==> src/rtl/boot_page_reader_pkg.sv <==
// boot_page_reader_pkg: shared types and constants for the boot
// header reader (state encoding, header defaults, page codes).
package boot_page_reader_pkg;

  typedef enum logic [2:0] {
    S_IDLE,
    S_SETUP,
    S_RD_MAG,
    S_GAP,
    S_RD_PAGE,
    S_CHECK,
    S_DONE,
    S_ERR
  } state_e;

  localparam logic [15:0] MAGIC_DEF    = 16'hA55A;
  localparam logic [24:0] HDR_ADDR_DEF = 25'h1FF_FFF0;

  localparam logic [1:0] PAGE_FACTORY = 2'd0;
  localparam logic [1:0] PAGE_USER1   = 2'd1;
  localparam logic [1:0] PAGE_USER2   = 2'd2;

  function automatic logic is_busy(state_e s);
    return !(s inside {S_IDLE, S_DONE, S_ERR});
  endfunction

  function automatic logic is_read(state_e s);
    return s inside {S_RD_MAG, S_RD_PAGE};
  endfunction

endpackage

==> src/rtl/boot_page_reader_if.sv <==
// boot_page_reader_if: asynchronous parallel-flash bus.
// master = reader (address/strobes out, data in); slave = flash.
interface boot_page_reader_if;

  logic [24:0] fsm_a;
  logic [15:0] fsm_d_in;
  logic        flash_cen;
  logic        flash_oen;
  logic        flash_wen;
  logic        flash_advn;
  logic        flash_clk;

  modport master (
    output fsm_a,
    output flash_cen,
    output flash_oen,
    output flash_wen,
    output flash_advn,
    output flash_clk,
    input  fsm_d_in
  );

  modport slave (
    input  fsm_a,
    input  flash_cen,
    input  flash_oen,
    input  flash_wen,
    input  flash_advn,
    input  flash_clk,
    output fsm_d_in
  );

endinterface

==> src/rtl/boot_page_reader_flash_rd_timer.sv <==
// flash_rd_timer: access-time down-counter shared by both read states.
// Ports: clk_i/rst_ni; load_i arms T_ACC; en_i counts; expire_o = last cycle.
module flash_rd_timer #(
  parameter int unsigned T_ACC = 6
) (
  input  logic clk_i,
  input  logic rst_ni,
  input  logic load_i,
  input  logic en_i,
  output logic expire_o
);

  // Loaded one cycle before the strobe drops, so the count reaches
  // zero on exactly the T_ACC-th low cycle.
  localparam logic [3:0] LOAD_VAL = 4'(T_ACC - 1);

  logic [3:0] cnt_q, cnt_d;

  always_comb begin
    cnt_d = cnt_q;
    if (load_i) begin
      cnt_d = LOAD_VAL;
    end else if (en_i && cnt_q != 4'd0) begin
      cnt_d = cnt_q - 4'd1;
    end
  end

  always_ff @(posedge clk_i or negedge rst_ni) begin
    if (!rst_ni) begin
      cnt_q <= 4'd0;
    end else begin
      cnt_q <= cnt_d;
    end
  end

  assign expire_o = en_i && (cnt_q == 4'd0);

endmodule

==> src/rtl/boot_page_reader.sv <==
// boot_page_reader: reads magic + page words of the boot header from
// flash and publishes the selected configuration page.
// Ports: clkin_50, sys_resetn (async low); rd_req start level;
// pfl_owns_bus lockout; flash (if master); pfl_str, wr_done,
// hdr_err, busy status outputs.
module boot_page_reader
  import boot_page_reader_pkg::*;
#(
  parameter logic [24:0] HDR_ADDR  = HDR_ADDR_DEF,
  parameter int unsigned T_ACC     = 6,
  parameter logic [15:0] MAGIC     = MAGIC_DEF,
  parameter int unsigned MAX_RETRY = 3
) (
  input  logic               clkin_50,
  input  logic               sys_resetn,
  input  logic               rd_req,
  input  logic               pfl_owns_bus,
  boot_page_reader_if.master flash,
  output logic [1:0]         pfl_str,
  output logic               wr_done,
  output logic               hdr_err,
  output logic               busy
);

  localparam int RW = (MAX_RETRY < 1) ? 1 : $clog2(MAX_RETRY + 1);
  localparam logic [24:0] PAGE_ADDR = HDR_ADDR + 25'd1;

  state_e state_q, state_d;

  logic          req_q, req_hist_q;
  logic [RW-1:0] retry_q, retry_d;
  logic [15:0]   mag_q, mag_d;
  logic [1:0]    page_q, page_d;
  logic [24:0]   addr_q, addr_d;
  logic          cen_q, oen_q, strb_d;
  logic [1:0]    str_q, str_d;
  logic          done_q, done_d;
  logic          err_q, err_d;
  logic          busy_q, busy_d;

  logic rise, abort;
  logic mag_ok, page_ok, retry_left;
  logic tmr_load, tmr_en, tmr_exp;

  assign rise       = req_q & ~req_hist_q;
  assign abort      = pfl_owns_bus | ~rd_req;
  assign mag_ok     = (mag_q == MAGIC);
  assign retry_left = (retry_q < RW'(MAX_RETRY));

  always_comb begin
    page_ok = 1'b0;
    unique case (page_q)
      PAGE_FACTORY,
      PAGE_USER1,
      PAGE_USER2: page_ok = 1'b1;
      default:    page_ok = 1'b0;
    endcase
  end

  // Timer is armed in the cycle before either read window.
  assign tmr_load = (state_q == S_SETUP) || (state_q == S_GAP);
  assign tmr_en   = is_read(state_q);

  flash_rd_timer #(
    .T_ACC (T_ACC)
  ) u_tmr (
    .clk_i    (clkin_50),
    .rst_ni   (sys_resetn),
    .load_i   (tmr_load),
    .en_i     (tmr_en),
    .expire_o (tmr_exp)
  );

  always_comb begin
    state_d = state_q;
    retry_d = retry_q;
    mag_d   = mag_q;
    page_d  = page_q;
    str_d   = str_q;
    err_d   = err_q;
    if (is_busy(state_q) && abort) begin
      state_d = S_IDLE;
    end else begin
      unique case (state_q)
        S_IDLE: begin
          if (rise && !pfl_owns_bus) begin
            state_d = S_SETUP;
            retry_d = '0;
            err_d   = 1'b0;
          end
        end
        S_SETUP: state_d = S_RD_MAG;
        S_RD_MAG: begin
          if (tmr_exp) begin
            mag_d   = flash.fsm_d_in;
            state_d = S_GAP;
          end
        end
        S_GAP: state_d = S_RD_PAGE;
        S_RD_PAGE: begin
          if (tmr_exp) begin
            page_d  = flash.fsm_d_in[1:0];
            state_d = S_CHECK;
          end
        end
        S_CHECK: begin
          unique case (1'b1)
            mag_ok && page_ok: begin
              str_d   = page_q;
              state_d = S_DONE;
            end
            mag_ok && !page_ok: begin
              str_d   = PAGE_FACTORY;
              err_d   = 1'b1;
              state_d = S_DONE;
            end
            !mag_ok && retry_left: begin
              retry_d = retry_q + RW'(1);
              state_d = S_SETUP;
            end
            default: begin
              str_d   = PAGE_FACTORY;
              err_d   = 1'b1;
              state_d = S_ERR;
            end
          endcase
        end
        S_DONE,
        S_ERR: begin
          if (!rd_req) begin
            state_d = S_IDLE;
          end
        end
        default: state_d = S_IDLE;
      endcase
    end
  end

  // Strobes/status are registered from the next state so every
  // output pin comes straight from a flop.
  assign strb_d = ~is_read(state_d);
  assign done_d = (state_d == S_DONE) || (state_d == S_ERR);
  assign busy_d = is_busy(state_d);

  always_comb begin
    addr_d = addr_q;
    if (state_d == S_SETUP) begin
      addr_d = HDR_ADDR;
    end else if (state_d == S_GAP) begin
      addr_d = PAGE_ADDR;
    end
  end

  always_ff @(posedge clkin_50 or negedge sys_resetn) begin
    if (!sys_resetn) begin
      state_q    <= S_IDLE;
      req_q      <= 1'b1;
      req_hist_q <= 1'b1;
      retry_q    <= '0;
      mag_q      <= 16'd0;
      page_q     <= 2'd0;
      addr_q     <= 25'd0;
      cen_q      <= 1'b1;
      oen_q      <= 1'b1;
      str_q      <= PAGE_FACTORY;
      done_q     <= 1'b0;
      err_q      <= 1'b0;
      busy_q     <= 1'b0;
    end else begin
      state_q    <= state_d;
      req_q      <= rd_req;
      req_hist_q <= req_q;
      retry_q    <= retry_d;
      mag_q      <= mag_d;
      page_q     <= page_d;
      addr_q     <= addr_d;
      cen_q      <= strb_d;
      oen_q      <= strb_d;
      str_q      <= str_d;
      done_q     <= done_d;
      err_q      <= err_d;
      busy_q     <= busy_d;
    end
  end

  assign flash.fsm_a      = addr_q;
  assign flash.flash_cen  = cen_q;
  assign flash.flash_oen  = oen_q;
  assign flash.flash_wen  = 1'b1;
  assign flash.flash_advn = 1'b0;
  assign flash.flash_clk  = 1'b0;

  assign pfl_str = str_q;
  assign wr_done = done_q;
  assign hdr_err = err_q;
  assign busy    = busy_q;

endmodule

==> src/flat_wrapper.sv <==
// flat-port wrapper written by rule: the top's interface ports become plain ports
module boot_page_reader_flat import boot_page_reader_pkg::*;
#(
  parameter logic [24:0] HDR_ADDR  = HDR_ADDR_DEF,
  parameter int unsigned T_ACC     = 6,
  parameter logic [15:0] MAGIC     = MAGIC_DEF,
  parameter int unsigned MAX_RETRY = 3
)
  (clkin_50, sys_resetn, rd_req, pfl_owns_bus, pfl_str, wr_done, hdr_err, busy, flash_fsm_a, flash_flash_cen, flash_flash_oen, flash_flash_wen, flash_flash_advn, flash_flash_clk, flash_fsm_d_in);
  boot_page_reader_if flash_i ();
  input  logic clkin_50;
  input  logic sys_resetn;
  input  logic rd_req;
  input  logic pfl_owns_bus;
  output logic [1:0] pfl_str;
  output logic wr_done;
  output logic hdr_err;
  output logic busy;
  output wire logic [$bits(flash_i.fsm_a)-1:0] flash_fsm_a;
  output wire logic [$bits(flash_i.flash_cen)-1:0] flash_flash_cen;
  output wire logic [$bits(flash_i.flash_oen)-1:0] flash_flash_oen;
  output wire logic [$bits(flash_i.flash_wen)-1:0] flash_flash_wen;
  output wire logic [$bits(flash_i.flash_advn)-1:0] flash_flash_advn;
  output wire logic [$bits(flash_i.flash_clk)-1:0] flash_flash_clk;
  input wire logic [$bits(flash_i.fsm_d_in)-1:0] flash_fsm_d_in;
  assign flash_fsm_a = flash_i.fsm_a;
  assign flash_flash_cen = flash_i.flash_cen;
  assign flash_flash_oen = flash_i.flash_oen;
  assign flash_flash_wen = flash_i.flash_wen;
  assign flash_flash_advn = flash_i.flash_advn;
  assign flash_flash_clk = flash_i.flash_clk;
  assign flash_i.fsm_d_in = flash_fsm_d_in;
  boot_page_reader #(.HDR_ADDR(HDR_ADDR), .T_ACC(T_ACC), .MAGIC(MAGIC), .MAX_RETRY(MAX_RETRY)) u_core (.clkin_50(clkin_50), .sys_resetn(sys_resetn), .rd_req(rd_req), .pfl_owns_bus(pfl_owns_bus), .flash(flash_i), .pfl_str(pfl_str), .wr_done(wr_done), .hdr_err(hdr_err), .busy(busy));
endmodule
==> config.mk <==
export PLATFORM = ihp-sg13g2
export DESIGN_NAME = boot_page_reader_flat
export DESIGN_NICKNAME = d
export VERILOG_FILES = /design/src/rtl/boot_page_reader_pkg.sv /design/src/rtl/boot_page_reader_if.sv /design/src/rtl/boot_page_reader_flash_rd_timer.sv /design/src/rtl/boot_page_reader.sv /design/src/flat_wrapper.sv
export SDC_FILE = /design/constraint.sdc
export NUM_CORES = 1
export LEC_CHECK = 0
export ABC_AREA = 1
export ABC_CLOCK_PERIOD_IN_PS = 3800
export BUFFER_PORTS_ARGS = -buffer_cell sg13g2_buf_2
export CAP_MARGIN = 15
export CORE_AREA = 24 24 140 132
export DETAILED_ROUTE_END_ITERATION = 10
export DIE_AREA = 0 0 164 156
export PLACE_DENSITY = 0.48
export SYNTH_ARGS = -nofsm -noshare
export SYNTH_HDL_FRONTEND = slang
export SYNTH_SLANG_ARGS = --single-unit
==> constraint.sdc <==
create_clock -name clkin_50 -period 3.8 [get_ports clkin_50]
set_clock_uncertainty 0.2 [all_clocks]
set_input_delay 0.19 -clock clkin_50 [delete_from_list [all_inputs] [get_ports clkin_50]]
set_output_delay 0.19 -clock clkin_50 [all_outputs]
set_load 0.02 [all_outputs]
==> flow_summary_export.csv, run 1 <==
group,metric,value,unit
status,outcome,"completed",
layout,antenna_cells,0,
power,pwr-share-seq,0.600,
job,cap_viol_max_count,0,
synth,yosysUniqueCellTypes,26,
global_routing,antenna_found_initial,0,
place,gp_congestion,0.538,
worst_hold_path,hold_class,"register to register",
floorplanning,start_util,0.300,
global_routing,grtUsageTotal,0.0378,
global_routing,first_global_vias,1692,
timing,drv_fanout,0,
clock_tree,numCtsBuffers,9,
critical_path,startpoint_type,"input pin",
critical_path,crit_family,"buffers and inverters",
routing,dr.pass1.iters,4,
synth,synth_seq_cells,37,
synth,synth_area_per_cell,15.0,um^2
synth,netlist_area,3550,um^2
worst_hold_path,whs_path_depth,0,
critical_path,arrival,1.79,ns
floorplanning,nWellTaps,0,
power,p_leak,492,nW
layout,synthToLayoutAreaGrowth,20.7,%
clock_tree,cts_tree,"built",
routing,vias,1525,
place,dpl.cell_count,271,
floorplanning,die_h,156,um
clock_tree,clockBufferDepth,2,
clock_tree,htreeDepth,3,
critical_path,r2r_slack,1.98,ns
timing,rsz0062_at_grt,"no",
critical_path,cp_slowest_cell,"dlygate4sd3_1",
floorplanning,dieArea,25600,um^2
place,hpwl,5420,um
critical_path,reg2reg_depth,13,
synth,synth_cells,236,
timing,setup_slack,1.93,ns
timing,layout_min_cycle_time,1.87,ns
clock_tree,cts_resized,0,
power,powerDensity,299,nW/um^2
global_routing,grt_overflow,0,
critical_path,crit_type,"input pin to register",
global_routing,grt_pass1_wl,10500,um
routing,via_per_inst,5.07,
worst_hold_path,min_to,"u_core.req_hist_q",
power,netSwitchingFraction,0.268,
clock_tree,root_buffer,"buf_4",
place,place_ws,1.97,ns
floorplanning,coreArea,11800,um^2
critical_path,r2r-start,"u_core.state_q[2]",
critical_path,worstPathRequired,3.72,ns
clock_tree,clock_sinks,37,
critical_path,worst-path-buf-inv,7,
synth,ys_warn_count,1,
timing,setup_viol,0,
place,port_buffers,48,
timing,worst_pin_slew,0.293,ns
power,vdd_drop_max,2.68,mV
critical_path,cp_max_fo,7,
critical_path,crit_path_end_kind,"register",
clock_tree,clk_pin_slew,0.04,ns
layout,drive_above_1_share,0.332,
timing,finalSetupTns,0,ns
timing,fmax,534,MHz
routing,drt_iter0_drc,45,
synth,seq_area_frac_synth,0.511,
power,p_clk_frac,0.140,
critical_path,crit_chain,"dlygate4sd3_1 -> buf_2 -> inv_1 -> nor2_2 -> inv_2 -> o21ai_1 -> nor2_1 -> nand2_2 -> nand2_2 -> nor2_2 -> buf_1 -> buf_1 -> buf_1 -> nand3_1 -> nand2_2",
timing,slew_headroom,0.883,
clock_tree,cts_setup_buffers,0,
power,p_int,0.936,mW
timing,whs,0.00968,ns
timing,slew_viol_final,0,
power,power.switching,0.342,mW
worst_hold_path,hp-start,"u_core.req_q",
layout,nFillCells,772,
global_routing,grt_max_degree,9,
clock_tree,clk_latency,0.23,ns
timing,period_share,0.493,
routing,wl_per_cell,22.6,um
floorplanning,fp-row-count,27,
layout,layoutNonFillerInstCount,301,
power,p_comb_frac,0.260,
layout,nets,320,
timing,hold_viol,0,
routing,drt-total-wl,6800,um
routing,postRouteAntennaNets,0,
floorplanning,die_width,164,um
critical_path,r2r-end,"u_core.mag_q[7]",
floorplanning,io_pins,55,
critical_path,slowest_delay,0.34,ns
routing,drc,0,
-- worst reg2reg max path, stage delays in order (launching register included) --
cell	delay, ns
dfrbpq_1	0.27
nand2_2	0.10
nor2_2	0.06
inv_2	0.05
o21ai_1	0.09
nor2_1	0.05
nand2_2	0.03
nand2_2	0.08
nor2_2	0.13
buf_1	0.14
buf_1	0.16
buf_1	0.16
nand3_1	0.11
nand2_2	0.05
-- area by class of cell --
cell class | count | area [um^2] | share of cell area
inverter | 28 | 174 | 0.0407
multi-input combinational | 137 | 1260 | 0.295
sequential | 37 | 1810 | 0.424
timing repair buffer | 81 | 838 | 0.196
clock buffer | 9 | 131 | 0.0305
clock inverter | 3 | 16.3 | 0.00382
tie | 6 | 43.5 | 0.0102
-- placed cells by master (no fill, tap or decap), drive strengths merged --
| master | count |
|---|---|
| nor2 | 21 |
| o21ai | 5 |
| mux2 | 2 |
| inv | 31 |
| nor2b | 3 |
| nor3 | 7 |
| dlygate4sd3 | 18 |
| tiehi | 1 |
| nor4 | 1 |
| and2 | 1 |
| a21oi | 5 |
| dfrbpq | 37 |
| tielo | 5 |
| or2 | 1 |
| nand3 | 26 |
| buf | 72 |
| nand2 | 64 |
| a221oi | 1 |
-- how the worst max path moves through the flow --
stage | cells after the start | start | slack (ns) | to
floorplan | 13 | u_core.state_q[2] | 2.46 | u_core.mag_q[11]
global placement | 13 | u_core.state_q[2] | 2.03 | u_core.mag_q[9]
detailed placement | 13 | u_core.state_q[2] | 1.97 | u_core.mag_q[7]
CTS | 15 | rd_req | 1.90 | u_core.mag_q[7]
global route | 15 | rd_req | 1.76 | u_core.mag_q[9]
finish | 15 | rd_req | 1.93 | u_core.mag_q[7]
-- per-stage QoR --
step | total power [mW] | cell area, um^2 | util
after floorplan | 1.01 | 3570 | -
after global placement | 1.10 | 3840 | 0.325
after detailed placement | 1.10 | 3840 | 0.325
after CTS | 1.29 | 4280 | 0.362
after global routing | 1.36 | 4280 | 0.362
final | 1.28 | 4280 | 0.362
-- power groups by stage --
| stage | Combinational (mW) | Clock (mW) | Sequential, mW |
|---|---|---|---|
| after global placement | 0.325 | 0 | 0.776 |
| after floorplan | 0.239 | 0 | 0.772 |
| after global routing | 0.382 | 0.202 | 0.779 |
| after detailed placement | 0.326 | 0 | 0.775 |
| final | 0.332 | 0.179 | 0.768 |
| after CTS | 0.340 | 0.185 | 0.769 |
-- flip-flops by register name, indices dropped and copies added (netlist names) --
register / cells
u_core.flash.fsm_a: 2
u_core.req_q: 1
u_core.retry_q: 2
u_core.flash.flash_cen: 1
u_core.u_tmr.cnt_q: 4
u_core.state_q: 3
u_core.req_hist_q: 1
u_core.mag_q: 16
u_core.page_q: 2
u_core.busy: 1
u_core.wr_done: 1
u_core.pfl_str: 2
u_core.hdr_err: 1
-- cells by family after synthesis --
family / after synthesis / share of synthesized area
compound gates: 11 / 0.0297
mux: 2 / 0.0102
flops: 37 / 0.511
other cells: 2 / 0.00409
simple gates: 124 / 0.316
buf+inv: 60 / 0.128
-- layer usage --
layer,routed length [um],global-route usage
Metal5,0,0
Metal4,35,0
Metal3,3500,0.0660
Metal2,3260,0.0875
-- timing repair --
item	4_1_cts	5_1_grt
hold endpoints to repair	21	0
hold buffers	18	0
setup endpoints to repair	0	0
-- synth_stat cells --
library cell  number  area, um^2
nand2_2           26         283
nor2b_1            2        18.1
nand3_1           26         236
buf_2              2        18.1
inv_4              3        32.7
buf_1             28         203
inv_1             22         120
nor2b_2            1        12.7
nor3_1             3        27.2
mux2_1             2        36.3
a221oi_1           1        14.5
a21oi_1            5        45.4
nand2_1           38         276
buf_16             1        45.4
buf_4              1        14.5
tielo              1        7.26
or2_1              1        9.07
nor3_2             4        65.3
inv_2              3        21.8
nor2_1            15         109
o21ai_1            5        45.4
nor2_2             6        65.3
nor4_1             1        10.9
and2_1             1        9.07
dfrbpq_1          37        1810
tiehi              1        7.26
No activity file was read; power rests on OpenSTA's default activity.
==> inputs of run 2 (changes only) <==
Settings changed: ABC_AREA 1 to 0, ABC_CLOCK_PERIOD_IN_PS 3800 to 1700, CORE_AREA 24 24 140 132 to 24 24 140 131, DIE_AREA 0 0 164 156 to 0 0 164 155, PLACE_DENSITY 0.48 to 0.5.
Clock period 3.8 ns to 1.7 ns, I/O delays scaled along.
==> flow_summary_export.csv, run 2 <==
group,metric,value,unit
global_routing,first_global_vias,1746,
timing,finalSetupTns,0,ns
synth,synth_cells,208,
clock_tree,clk_pin_slew,0.04,ns
place,hpwl,5630,um
clock_tree,clock_sinks,37,
timing,slew_viol_final,0,
timing,hold_viol,0,
synth,synth_seq_cells,37,
clock_tree,clk_latency,0.23,ns
global_routing,antenna_found_initial,0,
job,cap_viol_max_count,0,
power,p_int,2.15,mW
critical_path,startpoint_type,"register",
layout,layout_commonest_cell,"buf_2",
routing,wl_per_cell,25.0,um
power,vdd_drop_max,6.83,mV
power,netSwitchingFraction,0.254,
worst_hold_path,hold_class,"register to register",
layout,drive_above_1_share,0.277,
timing,setup_slack,0.104,ns
critical_path,cp_max_fo,7,
power,p_clk_frac,0.141,
routing,highest_layer,"Metal5",
floorplanning,die_h,155,um
floorplanning,start_util,0.297,
clock_tree,numCtsBuffers,9,
synth,synthSimpleGateAreaFrac,0.172,
status,outcome,"completed",
routing,wl_metal4,56,um
layout,top_register,"u_core.mag_q",
synth,seq_area_frac_synth,0.516,
synth,synth_area_per_cell,16.9,um^2
floorplanning,nWellTaps,0,
global_routing,grt_max_degree,9,
routing,dr.pass1.iters,4,
layout,synthToLayoutAreaGrowth,26.7,%
place,gp_congestion,0.514,
timing,layout_min_cycle_time,1.60,ns
routing,postRouteAntennaNets,0,
synth,synth.top_cell.area_share,0.516,
synth,synth.most_common_cell,"dfrbpq_1",
synth,synth_compound_area_frac,0.101,
timing,fmax,627,MHz
floorplanning,dieArea,25400,um^2
clock_tree,root_buffer,"buf_4",
layout,antenna_cells,0,
layout,nets,311,
place,dpl-instance-area,3950,um^2
synth,synthTopCellsByCount,"dfrbpq_1, buf_1, inv_1",
power,p_comb_frac,0.273,
place,place_ws,0.0785,ns
layout,largest_reg_flops,16,
critical_path,crit_type,"register to register",
clock_tree,htreeDepth,3,
timing,worst_pin_slew,0.270,ns
layout,layout_common_cells,"buf_2, dfrbpq_1, buf_1, inv_1, dlygate4sd3_1",
synth,synth_xor_area_frac,0.00413,
floorplanning,die_width,164,um
power,powerDensity,648,nW/um^2
global_routing,grt_overflow,0,
layout,fin_util,0.377,
critical_path,worstPathRequired,1.61,ns
layout,stdcell_area,4450,um^2
routing,via_per_inst,5.56,
synth,ys_warn_count,1,
power,power.switching,0.732,mW
synth,netlist_area,3510,um^2
timing,rsz0062_at_grt,"no",
routing,drt-total-wl,7310,um
synth,yosysUniqueCellTypes,34,
routing,metal2_length,3780,um
power,p_leak,486,nW
timing,drv_fanout,0,
routing,drt_iter0_drc,68,
critical_path,crit_path_end_kind,"register",
floorplanning,coreArea,11800,um^2
routing,drc,0,
floorplanning,io_pins,55,
clock_tree,clockBufferDepth,2,
layout,largestRegisters,"u_core.mag_q x16, u_core.u_tmr.cnt_q x4, u_core.state_q x3",
synth,synth_area_leaders,"dfrbpq_1, mux2_2, buf_1, o21ai_1, a21oi_1",
timing,whs,0.0125,ns
synth,synth_comb_area_leader,"simple AND/OR/NAND/NOR gates",
critical_path,arrival,1.51,ns
timing,period_share,0.939,
routing,vias,1624,
floorplanning,fp-row-count,27,
routing,routed-wl-metal3,3470,um
place,port_buffers,48,
global_routing,grtUsageTotal,0.0407,
timing,setup_viol,0,
power,pwr-share-seq,0.586,
synth,yosys_most_used_dff,"dfrbpq_1",
timing,slew_headroom,0.892,
global_routing,grt_pass1_wl,11300,um
synth,synth_mux_area_frac,0.0879,
synth,yosys.area.top_type,"dfrbpq_1",
clock_tree,cts_tree,"built",
run 2: changes by cell type after synthesis, sizes merged, moves of 2 or more:
cell	before	now
nand2	64	10
nor4	1	4
nand3b	0	2
mux2	2	16
nand3	26	8
and2	1	4
a21oi	5	12
a22oi	0	5
o21ai	5	18
nor2	21	12
nand2b	0	2
or2	1	5
nand4	0	3
inv	28	20
run 2: layout make-up:
type,count,area (um^2)
inverter,20,111
timing repair buffer,101,1040
clock buffer,9,131
fill,754,7360
sequential,37,1810
multi-input combinational,116,1290
clock inverter,3,16.3
tie,6,43.5
run 2: critical path: stages, from the launching register on:
cell	delay (ns)
dfrbpq_1	0.24
nor4_2	0.21
nand3_1	0.16
nand4_1	0.09
inv_1	0.05
nor3_2	0.16
buf_4	0.18
mux2_2	0.18
run 2: stage by stage:
| step | total power [mW] | std cells |
|---|---|---|
| after detailed placement | 2.46 | 259 |
| after global routing | 3.05 | 292 |
| after floorplan | 2.23 | 212 |
| after global placement | 2.47 | 259 |
| after CTS | 2.90 | 291 |
| final | 2.88 | 292 |
run 2: cells by family after synthesis:
group           Yosys count
other cells               2
xor+xnor                  1
simple gates             62
flops                    37
compound gates           37
buf+inv                  53
mux                      16
run 2: routing by layer:
metal	up-vias	GRT usage
Metal5	-	0
Metal4	2	0
Metal3	22	0.0681
Metal2	732	0.0976
Metal1	868	-
run 2: path summary, 6_finish.rpt:
kind | to | cells past startpoint | slack [ns] | start
worst min-delay path | u_core.req_hist_q | 0 | 0.01 | u_core.req_q
worst max register to register | u_core.mag_q[11] | 7 | 0.10 | u_core.u_tmr.cnt_q[0]
max in group asynchronous | u_core.mag_q[4] | 4 | 0.56 | sys_resetn
worst min register to register | u_core.req_hist_q | 0 | 0.01 | u_core.req_q
min in group asynchronous | u_core.u_tmr.cnt_q[2] | 2 | 0.22 | sys_resetn
worst max-delay path | u_core.mag_q[11] | 7 | 0.10 | u_core.u_tmr.cnt_q[0]
run 2: power by group through the flow:
stage | clock [mW] | combinational (mW) | sequential [mW]
after detailed placement | 0 | 0.764 | 1.70
after global placement | 0 | 0.767 | 1.70
final | 0.406 | 0.787 | 1.69
after global routing | 0.457 | 0.876 | 1.71
after CTS | 0.419 | 0.793 | 1.69
after floorplan | 0 | 0.524 | 1.70
run 2: timing repair:
action,4_1_cts,5_1_grt
endpoints found under the setup margin,0,6
hold buffers,20,0
setup buffers,0,1
gates resized for setup,0,2
endpoints found under the hold margin,21,0
==> inputs of run 3 (changes only) <==
Settings changed: RECOVER_POWER set to 50, REMOVE_ABC_BUFFERS set to 1.
==> flow_summary_export.csv, run 3 (synthesis results as in run 2) <==
group,metric,value,unit
clock_tree,clock_sinks,37,
floorplanning,fp-row-count,27,
critical_path,arrival,1.52,ns
global_routing,grtUsageTotal,0.0382,
critical_path,crit_type,"register to register",
clock_tree,clk_latency,0.23,ns
floorplanning,die_h,155,um
global_routing,grt_max_degree,9,
routing,postRouteAntennaNets,0,
job,cap_viol_max_count,0,
timing,slew_headroom,0.897,
critical_path,cp_max_fo,8,
clock_tree,numCtsBuffers,9,
critical_path,crit_family,"buffers and inverters",
worst_hold_path,hold_class,"register to register",
clock_tree,clk_pin_slew,0.05,ns
timing,whs,0.00379,ns
routing,vias,1573,
global_routing,grt_pass1_wl,10800,um
status,outcome,"completed",
routing,via_per_inst,5.48,
layout,nets,306,
layout,layout_common_cells,"buf_1, dfrbpq_1, buf_2, inv_1, dlygate4sd3_1",
clock_tree,root_buffer,"buf_4",
routing,wl_per_cell,24.4,um
layout,top_register,"u_core.mag_q",
timing,worst_pin_slew,0.259,ns
floorplanning,start_util,0.297,
place,port_buffers,48,
timing,layout_min_cycle_time,1.61,ns
global_routing,grt_use_metal4,0,
global_routing,antenna_found_initial,0,
routing,dr.pass1.iters,4,
floorplanning,io_pins,55,
floorplanning,coreArea,11800,um^2
critical_path,worst-path-buf-inv,4,
timing,slew_viol_final,0,
critical_path,slowest_delay,0.39,ns
global_routing,first_global_vias,1720,
global_routing,top_usage_layer,"Metal2",
timing,hold_viol,0,
critical_path,crit_chain,"buf_1 -> inv_1 -> nand3_1 -> buf_1 -> nor3_2 -> nand2_1 -> o21ai_1 -> dlygate4sd3_1",
timing,period_share,0.946,
clock_tree,clockBufferDepth,2,
floorplanning,nWellTaps,0,
power,vdd_drop_max,5.33,mV
routing,drt-total-wl,7010,um
clock_tree,cts_setup_buffers,0,
timing,fmax,622,MHz
place,gp_congestion,0.535,
place,hpwl,5600,um
power,powerDensity,656,nW/um^2
routing,drt_iter0_drc,56,
clock_tree,cts_tree,"built",
critical_path,cp_slowest_cell,"dlygate4sd3_1",
global_routing,grt_util_metal2,0.0863,
critical_path,startpoint_type,"register",
floorplanning,dieArea,25400,um^2
timing,rsz0062_at_grt,"no",
layout,drive_above_1_share,0.220,
layout,antenna_cells,0,
layout,layout_commonest_cell,"buf_1",
global_routing,grt_use_metal3,0.0681,
timing,setup_viol,0,
clock_tree,htreeDepth,3,
layout,synthToLayoutAreaGrowth,23.7,%
routing,drc,0,
layout,largestRegisters,"u_core.mag_q x16, u_core.u_tmr.cnt_q x4, u_core.state_q x3",
timing,drv_fanout,0,
power,p_leak,488,nW
layout,largest_reg_flops,16,
layout,fin_util,0.368,
critical_path,worstPathRequired,1.61,ns
global_routing,grt_overflow,0,
critical_path,crit_top_cell,"buf_1",
critical_path,crit_path_end_kind,"register",
floorplanning,die_width,164,um
layout,nFillCells,762,
## run 3: cell count changes in the layout (fill, tap and decap cells not counted), sizes merged
cell	change
buf	-5
## run 3: timing repair
action	in CTS	in global routing
hold endpoints to repair	24	0
setup endpoints to repair	0	1
hold buffers	20	0
gates resized for setup	0	1
## run 3: metal layers
metal	part of all wire	wire [um]
Metal4	0.0046	32
Metal3	0.52	3630
Metal5	0	0
Metal2	0.48	3350
## run 3: final cells by class
| class | count | area [um^2] | share of cell area |
|---|---|---|---|
| tie cells | 6 | 43.5 | 0.0100 |
| inverters | 20 | 111 | 0.0255 |
| clock inverters | 3 | 16.3 | 0.00376 |
| repair buffers | 96 | 940 | 0.216 |
| multi-input cells | 116 | 1290 | 0.297 |
| clock buffers | 9 | 131 | 0.0301 |
| flip-flops and latches | 37 | 1810 | 0.417 |
## run 3: report_power, final
group / switching [mW] / internal (mW)
Combinational: 0.414 / 0.359
Sequential: 0.105 / 1.57
Clock: 0.200 / 0.199
## run 3: path summary, 6_finish.rpt
kind                                         from                    end  slack [ns]  depth (start not counted)
worst min register to register       u_core.req_q      u_core.req_hist_q       0.004                          0
worst max-delay path            u_core.state_q[0]       u_core.page_q[1]        0.09                          8
worst min-delay path                 u_core.req_q      u_core.req_hist_q       0.004                          0
min in group asynchronous              sys_resetn        u_core.mag_q[2]        0.34                          2
max in group asynchronous              sys_resetn  u_core.u_tmr.cnt_q[2]        0.56                          4
worst max register to register  u_core.state_q[0]       u_core.page_q[1]        0.09                          8
## run 3: through the flow
step                      worst slack (ns)  power (mW)  setup TNS (ns)  cell area, um^2  instances
after CTS                           0.0223        2.88               0             4370        287
after floorplan                     -0.236        2.16           -1.16             3250        179
final                               0.0924        2.85               0             4340        287
after global routing               0.00925        3.01               0             4340        287
after global placement               0.158        2.45               0             3890        255
after detailed placement             0.157        2.45               0             3890        255
## run 3: worst reg2reg max path: stages (launching register included)
cell           delay, ns
dfrbpq_1            0.24
buf_1               0.10
inv_1               0.08
nand3_1             0.11
buf_1               0.11
nor3_2              0.12
nand2_1             0.08
o21ai_1             0.05
dlygate4sd3_1       0.39
